[src/rtl/serial_fas.sv]
// Bit-serial N-bit adder/subtractor: one full adder-subtractor slice plus a carry/borrow flop, LSB first.
// Optional signed-overflow output enabled by defining SERIAL_FAS_OVF_EN.
module serial_fas #(
  parameter int unsigned N = 8
) (
  input  logic         clk,
  input  logic         rst,
  input  logic         start,
  input  logic         a_ns,
  input  logic [N-1:0] a,
  input  logic [N-1:0] b,
`ifdef SERIAL_FAS_OVF_EN
  output logic         ovf,
`endif
  output logic         busy,
  output logic         done,
  output logic [N-1:0] result,
  output logic         cout
);

  localparam int unsigned CW = (N > 1) ? $clog2(N) : 1;

  typedef enum logic [1:0] {IDLE, RUN, DONE} state_t;

  state_t        state, state_nx;
  logic [CW-1:0] cnt;
  logic [N-1:0]  a_sr, b_sr, acc, acc_nx;
  logic          mode, c;
  logic          ai, bi, s, c_nx, last;
  logic          load, busy_nx, done_nx;

  // Bit slice: mode=1 adds with carry, mode=0 subtracts with borrow
  assign ai     = a_sr[0];
  assign bi     = b_sr[0];
  assign s      = ai ^ bi ^ c;
  assign c_nx   = mode ? ((ai & bi) | (c & (ai ^ bi)))
                       : ((~ai & bi) | (~(ai ^ bi) & c));
  assign acc_nx = {s, acc[N-1:1]};
  assign last   = (state == RUN) && (cnt == CW'(N - 1));

  always_ff @(posedge clk or posedge rst) begin
    if (rst) state <= IDLE;
    else     state <= state_nx;
  end

  always_comb begin
    state_nx = state;
    case (state)
      IDLE:    if (start) state_nx = RUN;
      RUN:     if (last)  state_nx = DONE;
      DONE:    state_nx = start ? RUN : IDLE;
      default: state_nx = IDLE;
    endcase
  end

  // A start is accepted from IDLE or DONE, never mid-operation
  always_comb begin
    load    = 1'b0;
    busy_nx = 1'b0;
    done_nx = 1'b0;
    load    = start && (state != RUN);
    busy_nx = (state_nx == RUN);
    done_nx = (state_nx == DONE);
  end

  always_ff @(posedge clk or posedge rst) begin
    if (rst) begin
      a_sr   <= '0;
      b_sr   <= '0;
      acc    <= '0;
      mode   <= 1'b0;
      c      <= 1'b0;
      cnt    <= '0;
      busy   <= 1'b0;
      done   <= 1'b0;
      result <= '0;
      cout   <= 1'b0;
`ifdef SERIAL_FAS_OVF_EN
      ovf    <= 1'b0;
`endif
    end else begin
      busy <= busy_nx;
      done <= done_nx;
      if (load) begin
        a_sr <= a;
        b_sr <= b;
        mode <= a_ns;
        c    <= 1'b0;
        cnt  <= '0;
        acc  <= '0;
      end else if (state == RUN) begin
        a_sr <= {1'b0, a_sr[N-1:1]};
        b_sr <= {1'b0, b_sr[N-1:1]};
        acc  <= acc_nx;
        c    <= c_nx;
        cnt  <= last ? '0 : cnt + CW'(1);
        if (last) begin
          result <= acc_nx;
          cout   <= c_nx;
`ifdef SERIAL_FAS_OVF_EN
          ovf    <= c ^ c_nx;
`endif
        end
      end
    end
  end

endmodule

[config.mk]
export PLATFORM = ihp-sg13g2
export DESIGN_NAME = serial_fas
export DESIGN_NICKNAME = d
export VERILOG_FILES = /design/src/rtl/serial_fas.sv
export SDC_FILE = /design/constraint.sdc
export NUM_CORES = 1
export LEC_CHECK = 0
export BUFFER_PORTS_ARGS = -buffer_cell sg13g2_buf_2
export CAP_MARGIN = 0
export CELL_PAD_IN_SITES_DETAIL_PLACEMENT = 0
export CELL_PAD_IN_SITES_GLOBAL_PLACEMENT = 1
export CORE_UTILIZATION = 35
export CTS_CLUSTER_DIAMETER = 100
export DETAILED_ROUTE_END_ITERATION = 10
export GPL_ROUTABILITY_DRIVEN = 0
export PLACE_DENSITY = 0.73
export SKIP_LAST_GASP = 1
export SLEW_MARGIN = 20
export SYNTH_ARGS = -nofsm -noshare
export SYNTH_HDL_FRONTEND = slang
export SYNTH_SLANG_ARGS = --single-unit
[constraint.sdc]
create_clock -name clk -period 1.75 [get_ports clk]
set_input_delay 0.35 -clock clk [delete_from_list [all_inputs] [get_ports clk]]
set_output_delay 0.35 -clock clk [all_outputs]
set_load 0.01 [all_outputs]
==> results of run 1 <==
[Yosys cell counts]
master,instances,share of area (%)
and3_1,1,0.39
xnor2_1,3,1.3
nand2_1,27,6.1
mux2_1,10,5.6
a21o_1,2,0.79
a21oi_1,18,5.1
and2_2,1,0.34
nor2b_1,14,3.9
nor2b_2,1,0.39
nor2_1,2,0.45
buf_8,4,2.9
nand3_1,1,0.28
dfrbpq_1,39,59
inv_1,1,0.17
buf_4,2,0.90
o21ai_1,27,7.6
nand2b_1,11,3.1
buf_2,5,1.4
[per-stage QoR]
step / util, % / hold WS (ns) / cells / total power, uW
floorplan: - / 0.260 / 169 / 2400
global placement: 38.4 / 0.269 / 207 / 2530
detailed placement: 38.4 / 0.272 / 207 / 2540
CTS: 39.9 / 0.286 / 217 / 2930
global route: 39.9 / 0.281 / 217 / 3070
finish: 39.9 / 0.282 / 217 / 2890
[sequential cells by signal (all words and copies together), names as in the netlist]
register and flops:
cout 1, acc 7, a_sr 8, done 1, cnt 3, b_sr 8
mode 1, result 8, busy 1, c 1
[metal layers]
| metal | GRT usage, % | share of wire [%] | vias to the layer above |
|---|---|---|---|
| Metal4 | 0 | 0.58 | 0 |
| Metal1 | - | - | 690 |
| Metal5 | 0 | 0 | - |
| Metal3 | 6.77 | 47 | 6 |
| Metal2 | 10.2 | 53 | 536 |
[cells by family after synthesis]
family,Yosys count
simple gates,58
compound gates,47
flops,39
xor+xnor,3
buf+inv,12
mux,10
[worst max-delay path, stage by stage, from the launching register on]
cell and delay, ns:
dfrbpq_1 0.21, nor2b_2 0.16, buf_1 0.18, buf_1 0.16, buf_1 0.18, nand2_1 0.09, o21ai_1 0.04
[cell type report]
cell class                      instances  share of cell area (%)
Clock buffer                            9                    3.62
Clock inverter                          1                   0.151
Inverter                                1                   0.151
Multi-Input combinational cell        118                    31.7
Sequential cell                        39                    53.0
Timing Repair Buffer                   49                    11.4
[power by group]
group | internal [uW] | total [uW] | switching, uW
Clock | 190 | 381 | 191
Sequential | 1720 | 1860 | 139
Combinational | 335 | 649 | 314
[worst max path at each step]
stage               startpoint  endpoint  cells past startpoint
global placement         start   b_sr[6]                      6
floorplan                  rst   a_sr[0]                      1
CTS                       busy   a_sr[5]                      6
finish                    busy   a_sr[3]                      6
detailed placement       start   b_sr[5]                      6
global route              busy   a_sr[4]                      6
==> key figures, run 1 <==
Run status
  – Status: finished clean

Synth
  – Post-synthesis mux area share: under 10%
  – Post-Syn Nets: 189
  – #FFs+latches synth: 39
  – Synth warnings: 1
  – Netlist Area Pre-Place: approximately 3200 sq um
  – Cell variety after synth: 18
  – Sequential element share of the synthesized area: 59.2%
  – Largest family of logic cells by synthesized area: simple AND/OR/NAND/NOR gates
  – XOR/XNOR Fraction of Synth Area: approximately 1.3%
  – Syn Area/Cell: roughly 19 sq um
  – Simple-Gate Fraction of Synth Area: roughly 15%
  – Mapped Cells: 169
  – Post-synthesis compound-gate area fraction: between 10 and 15%

Timing
  – Max-fanout violation count: 0
  – Skew final: 0.00451 ns
  – Setup WS post-layout: 0.616 ns
  – Setup TNS: 0 ns
  – Max-slew violation count: 0
  – Final hold vios: 0
  – Slew margin rel.: a little over 90%
  – Fmax: a little under 900 MHz
  – Final setup viols: 0
  – Slew @ Worst Pin: between 0.2 and 0.25 ns
  – Min Tclk post-route: approximately 1.1 ns
  – Period Utilization, post-route: between 60% and 70%
  – RSZ-0062 raised after global routing: false

Worst setup path
  – R2R setup slack: ~0.62 ns
  – Critical Setup Path Class: reg -> reg
  – Crit. End Element: register
  – FF-to-FF End: a_sr[3]
  – R2r worst-path depth: 6
  – Crit path DAT: 1.23 ns
  – Crit Path Max Fanout: 8
  – CP required: between 1.5 and 2 ns
  – Startpoint Class: register
  – Reg-to-reg startpoint: busy

Final layout
  – Register area: roughly 1900 sq um
  – Nets: roughly 240
  – Commonest non-fill, non-tap cells in the layout: dfrbpq_1 (39), buf_2 (31), o21ai_1 (27), nand2_1 (27)
  – Final instance area: between 3000 and 4000 sq um
  – FILL cells: just under 600
  – Area grow syn2layout: 11.8%
  – Number of diodes: 0
  – Share of cells above drive strength 1: between 10% and 20%
  – Commonest non-fill, non-tap cell in the layout: dfrbpq_1
  – Multi-input gate area: 1140 sq um

Clock tree
  – Hold_buf cts: 0
  – CTS root buf: buf_4
  – Reg clk slew, reported paths: around 0.040 ns
  – CTS tree: done
  – Clk sinks: 39
  – CTS H-tree depth: 3
  – Worst-skew pair later-pin latency: between 0.2 and 0.25 ns
  – Number of CTS-inserted buffers: 9
  – Post-CTS Setup Bufs: 0
  – Max Buffers Root-to-Sink: 2
  – Cts repair resizes: 0

Flow run
  – Max_cap viols: 0

Drt
  – Via count: 1232
  – WL final: between 4000 and 5000 microns
  – DR WL Metal3: ~2200 microns
  – Vias per inst: approximately 5.7
  – Final ANT Viol Nets: 0
  – Routed len/inst: 22.3 microns
  – Metal4 WL: roughly 28 microns
  – 1st-iter DRT viols: 26
  – Routed length on Metal2: 2550 microns
  – Detailed Routing Iterations Pass 1: 4
  – Residual DRC count: 0

Power and ir drop
  – Max VDD drop: around 0.0037 V
  – Power density over the cells: 802 nW/um^2
  – Static Leakage: about 0.35 uW

Min path
  – Hold Path Sink: a_sr[2]
  – Hold_sp: a_sr[3]
  – Hold Path Depth: 2
  – HP Class: reg -> reg

Place
  – PortBufs: 30
  – DP HPWL: around 3700 microns
  – Area after DPL: around 3500 sq um
  – Worst slack at placement: a little over 0.6 ns

Floorplan
  – Die W: 131 microns
  – Well Taps: 0
  – IO Pins: 31
  – Die Y: 131 microns
  – Core footprint: ~9000 sq um
  – Die area: about 17000 sq um
  – Rows: 25
  – Starting density of the core: 35.7%

Global route
  – Antenna violations before repair: 0
  – Vias in the first global route: 1350
  – Total global-route track usage: 4.14%
  – First-pass GRT wire length: 7860 microns
  – Pin count of the biggest net entering global routing: 9
  – Total gr overflow: 0
(Power assumes the default switching activity.)
==> run 2, diff against run 1 <==
Settings changed: ABC_AREA from default to 1, PLACE_DENSITY 0.73 to 0.77.
Clock period 1.75 ns to 1 ns, I/O delays scaled along.
==> run 2 against run 1 <==
Sequential cell count is the same. Largest cell class unchanged. Highest routed layer unchanged. Worst hold slack lost 0.13 ns. Setup slack lost 0.52 ns. Die area shrank 3.0%. Critical path type unchanged. Fmax grew 25%. Register-to-register slack lost 0.52 ns.
==> key figures, run 2 <==
Run status
  – Status: finished clean

Global route
  – Total global-route track usage: under 10%
  – First-pass GRT wire length: 7750 microns
  – Pin count of the biggest net entering global routing: 9
  – Vias in the first global route: about 1400
  – Total gr overflow: 0
  – Antenna violations before repair: 0

Synth
  – Most common cell in the synthesized netlist: nand2_1
  – Post-synth top cells: nand2_1 (74), dfrbpq_1 (39), inv_1 (19)
  – Synth warnings: 1
  – Top-area cell type share of the netlist area: about 60%
  – Post-Syn Nets: a little over 200
  – Syn Area/Cell: ~17 sq um
  – Cell variety after synth: 19
  – Mapped Cells: 187
  – Prevailing post-synth register cell: dfrbpq_1
  – #FFs+latches synth: 39
  – Sequential element share of the synthesized area: 61.8%
  – Netlist Area Pre-Place: between 3000 and 4000 sq um
  – Area contributors post-synth: dfrbpq_1 (62%), nand2_1 (17%), nand3_1 (5.0%), o21ai_1 (5.0%), inv_1 (3.3%)
  – Largest area contributor in the netlist: dfrbpq_1

Drt
  – Final ANT Viol Nets: 0
  – Via count: 1292
  – Routed len/inst: between 20 and 25 microns
  – Residual DRC count: 0
  – WL final: 4930 microns
  – Vias per inst: approximately 5.3
  – 1st-iter DRT viols: 39
  – Detailed Routing Iterations Pass 1: 4

Timing
  – RSZ-0062 raised after global routing: false
  – Fmax: between 1000 and 1500 MHz
  – Slew @ Worst Pin: ~0.19 ns
  – Skew final: a little over 0.004 ns
  – Max-slew violation count: 0
  – Period Utilization, post-route: 90.7%
  – Setup TNS: 0 ns
  – Slew margin rel.: between 90% and 100%
  – Min Tclk post-route: around 0.9 ns
  – Final hold vios: 0
  – Final setup viols: 0
  – Max-fanout violation count: 0

Final layout
  – Share of cells above drive strength 1: a little over a fifth
  – Area grow syn2layout: 17.2%
  – Commonest non-fill, non-tap cell in the layout: nand2_1
  – Post-layout util: roughly 43%
  – Largest registers: a_sr: 8 flops, b_sr: 8 flops, result: 8 flops
  – Nets: 263
  – FILL cells: around 530
  – Commonest non-fill, non-tap cells in the layout: nand2_1 (74), dfrbpq_1 (39), buf_2 (36)
  – Post-Layout Cell Count: 242
  – Number of diodes: 0

Floorplan
  – Starting density of the core: between 30% and 40%
  – Well Taps: 0
  – Die Y: 129 microns
  – IO Pins: 31
  – Die W: between 100 and 150 microns
  – Core footprint: 8490 sq um
  – Rows: 24
  – Die area: 16600 sq um

Clock tree
  – CTS root buf: buf_4
  – Worst-skew pair later-pin latency: around 0.22 ns
  – Max Buffers Root-to-Sink: 2
  – Reg clk slew, reported paths: about 0.04 ns
  – CTS tree: done
  – Number of CTS-inserted buffers: 9
  – Clk sinks: 39
  – Post-CTS Setup Bufs: 0
  – CTS H-tree depth: 3

Min path
  – HP Class: in -> reg

Worst setup path
  – Crit. End Element: register
  – Startpoint Class: register
  – CP required: 1.09 ns
  – Crit path DAT: 1.00 ns
  – Critical Setup Path Class: reg -> reg
  – Crit Path Max Fanout: 8

Power and ir drop
  – Power density over the cells: roughly 1400 nW/um^2
  – Static Leakage: 0.318 uW
  – Max VDD drop: 0.0141 V

Place
  – PortBufs: 30
  – Inst Count DP: between 200 and 250
  – DP HPWL: between 3000 and 4000 microns

Flow run
  – Max_cap viols: 0
run 2: cell count changes after synthesis, moves of 3 or more:
cell	previous run	this run
inv_1	1	19
nand2_1	27	74
buf_8	4	1
a21oi_1	18	2
nand3_1	1	17
buf_2	5	2
buf_1	0	3
mux2_1	10	1
nand2b_1	11	0
o21ai_1	27	17
nor2b_1	14	0
run 2: logic make-up after synthesis:
family                 share of synthesized area, %
AND/OR/NAND/NOR                                24.6
XOR/XNOR                                      0.938
AO/OA/AOI/OAI                                  5.98
flip-flops                                     61.8
multiplexers                                  0.587
buffers and inverters                          6.10
run 2: repair_timing:
| action | in CTS | in global routing |
|---|---|---|
| hold buffers | 0 | 0 |
| resized for setup | 0 | 3 |
| endpoints found under the setup margin | 0 | 15 |
run 2: final timing paths:
kind                           start        end  slack (ns)  cells past startpoint
max                             done    a_sr[7]        0.09                      7
min                             a[7]    a_sr[7]        0.16                      3
max reg2reg                     done    a_sr[7]        0.09                      7
min reg2reg                result[2]  result[2]        0.29                      2
max in group asynchronous        rst    b_sr[1]        0.50                      3
min in group asynchronous        rst    b_sr[6]        0.36                      3
run 2: power by group:
part	switching (uW)	internal, uW
Sequential	227	3040
Combinational	666	537
Clock	332	332
Total	1220	3910
run 2: area by class of cell:
class,instances,area (sq um),share of cell area (%)
Clock buffer,9,131,3.60
Clock inverter,1,5.44,0.150
Inverter,21,127,3.50
Multi-Input combinational cell,121,994,27.4
Sequential cell,39,1910,52.7
Timing Repair Buffer,51,459,12.7
run 2: critical path: stages (launching register included):
cell and delay, ns:
dfrbpq_1 0.21, inv_4 0.03, nand2_2 0.05, inv_1 0.05, nor2_2 0.16, buf_2 0.17, nand2_1 0.06, o21ai_1 0.04
run 2: through the flow:
| stage | power, uW | hold WS, ns | worst slack, ns | area, sq um |
|---|---|---|---|---|
| detailed placement | 4510 | 0.280 | 0.0398 | 3490 |
| global route | 5460 | 0.140 | 0.00324 | 3630 |
| finish | 5130 | 0.155 | 0.0925 | 3630 |
| floorplan | 4040 | 0.264 | 0.101 | 3100 |
| CTS | 5180 | 0.150 | 0.0183 | 3620 |
| global placement | 4490 | 0.276 | 0.0748 | 3490 |
run 2: metal layers:
metal	GRT usage (%)	wire length (microns)	vias up
Metal4	0	42	0
Metal3	7.81	2440	10
Metal1	-	-	730
Metal5	0	0	-
Metal2	10.0	2450	552
==> run 3, diff against run 2 <==
Settings changed: ABC_AREA 1 to default, CORE_MARGIN from default to 22, HOLD_SLACK_MARGIN from default to 0.05, PLACE_DENSITY 0.77 to 0.75.
==> run 3 against run 2 <==
Register-to-register slack improved by 0.04 ns. Power grew 0.46%. Fmax grew 4.2%. Critical path depth down 3. Final cell count shrank 9.5%. Worst hold slack about the same. Sequential power hardly changed. Non-clock buffer count did not move. Setup slack gained 0.036 ns. Largest cell class unchanged. Largest power group unchanged. Highest routed layer unchanged.
==> key figures, run 3 (synthesized netlist as in run 1, its figures left out) <==
Clock tree
  – CTS H-tree depth: 3
  – Max Buffers Root-to-Sink: 2
  – Reg clk slew, reported paths: approximately 0.04 ns
  – Hold_buf cts: 0
  – Cts repair resizes: 0
  – CTS tree: done
  – Post-CTS Setup Bufs: 0
  – Worst-skew pair later-pin latency: 0.22 ns
  – Number of CTS-inserted buffers: 9
  – Clk sinks: 39
  – CTS root buf: buf_4

Min path
  – Hold_sp: a[7]
  – HP Class: in -> reg

Timing
  – Max-slew violation count: 0
  – Setup TNS: 0 ns
  – Final hold vios: 0
  – Skew final: ~0.0041 ns
  – Period Utilization, post-route: 87.1%
  – RSZ-0062 raised after global routing: false
  – Final setup viols: 0
  – Fmax: between 1000 and 1500 MHz
  – Max-fanout violation count: 0
  – Min Tclk post-route: 0.871 ns
  – Slew margin rel.: between 90% and 100%
  – Slew @ Worst Pin: between 0.2 and 0.25 ns

Worst setup path
  – Crit. End Element: register
  – Slowest-stage cell, CP: dfrbpq_1
  – CP Launch Point: cnt[0]
  – Crit path max-delay family: simple AND/OR/NAND/NOR gates
  – Crit Path Max Fanout: 8
  – CP required: 1.10 ns
  – Critical Setup Path Class: reg -> reg
  – Reg-to-reg startpoint: cnt[0]
  – Crit path DAT: ~0.97 ns
  – Crit-path cells: and3_1 -> and2_2 -> buf_8 -> mux2_1
  – Startpoint Class: register
  – Worst Path Buf+Inv: 1
  – Slowest stage delay, CP: roughly 0.23 ns

Power and ir drop
  – Power density over the cells: roughly 1400 nW/um^2
  – Internal power: 4020 uW
  – P_sw: 1130 uW
  – Seq pwr share: roughly 63%
  – PnR Total Power: slightly above 5000 uW
  – Gate power share: between 20% and 30%
  – Max VDD drop: a little over 0.009 V
  – Static Leakage: ~0.35 uW
  – Clock power frac: about 13%
  – Sw Ratio: a little over a fifth

Place
  – DP HPWL: 3880 microns
  – PortBufs: 30

Global route
  – Pin count of the biggest net entering global routing: 9
  – Antenna violations before repair: 0
  – Total global-route track usage: between 3 and 4%
  – Total gr overflow: 0
  – First-pass GRT wire length: between 7000 and 8000 microns
  – Vias in the first global route: between 1000 and 1500

Final layout
  – Commonest non-fill, non-tap cell in the layout: dfrbpq_1
  – Number of diodes: 0
  – FILL cells: about 560
  – Commonest non-fill, non-tap cells in the layout: dfrbpq_1 (39), buf_2 (35), o21ai_1 (27), nand2_1 (27), a21oi_1 (18)
  – Share of cells above drive strength 1: between 20% and 30%
  – Area grow syn2layout: 14.5%
  – Largest registers: a_sr: 8 flops, b_sr: 8 flops, result: 8 flops
  – Nets: between 200 and 250

Run status
  – Status: finished clean

Drt
  – Routed len/inst: between 20 and 25 microns
  – 1st-iter DRT viols: 54
  – Final ANT Viol Nets: 0
  – Via count: 1214
  – Vias per inst: about 5.5
  – Detailed Routing Iterations Pass 1: 4
  – WL final: approximately 5000 microns
  – Residual DRC count: 0

Floorplan
  – Die Y: ~140 microns
  – Core footprint: between 9000 and 10000 sq um
  – Rows: 25
  – Die W: about 140 microns
  – Well Taps: 0
  – IO Pins: 31
  – Die area: 19600 sq um
  – Starting density of the core: a little over a third

Flow run
  – Max_cap viols: 0
[run 3: changes by cell type in the layout (fill, tap and decap cells not counted), moves of 10 or more]
cell / previous run / this run
nand3_1: 17 / 1
nor2b_1: 0 / 14
o21ai_1: 17 / 27
inv_1: 19 / 1
nand2b_1: 0 / 11
a21oi_1: 2 / 18
nand2_1: 74 / 27
[run 3: power groups by stage]
stage	clock network (uW)	registers, uW	logic [uW]
floorplan	0	3270	927
global placement	0	3300	1240
detailed placement	0	3300	1260
CTS	684	3280	1270
global route	728	3330	1390
finish	657	3260	1230
[run 3: final timing paths]
kind / endpoint / slack [ns] / cells after the start
setup / recovery: result[1] / 0.13 / 4
hold / removal: a_sr[7] / 0.15 / 3
setup reg to reg: result[1] / 0.13 / 4
hold reg to reg: a_sr[0] / 0.28 / 2
max in group asynchronous: cnt[0] / 0.46 / 3
min in group asynchronous: result[3] / 0.25 / 2
[run 3: cell type report]
class | count | area, sq um | share of cell area, %
repair buffers | 51 | 499 | 13.5
multi-input cells | 118 | 1140 | 30.9
clock inverters | 1 | 5.44 | 0.147
clock buffers | 9 | 131 | 3.54
flip-flops and latches | 39 | 1910 | 51.7
inverters | 1 | 7.26 | 0.196
[run 3: routing by layer]
layer	vias to the layer above	GRT usage (%)	routed length (microns)
Metal1	696	-	-
Metal2	512	8.75	2730
Metal3	6	5.95	2220
Metal4	0	0	8
Metal5	-	0	0
[run 3: worst register-to-register path: cells and delay by family, from the launching register on]
family	cells	stage delay, ns
buffers and inverters	1	0.09
DFF	1	0.23
muxes	1	0.15
and+or+nand+nor	2	0.29
[run 3: through the flow]
step	worst slack [ns]	util, %	hold WS [ns]	instances	instance area [sq um]
2_1_floorplan	0.175	-	0.260	169	3230
3_3_place_gp	0.139	39.4	0.270	209	3560
3_5_place_dp	0.133	39.4	0.270	209	3560
4_1_cts	0.117	40.9	0.145	219	3690
5_1_grt	0.0629	40.9	0.138	219	3690
6_report	0.129	40.9	0.155	219	3690
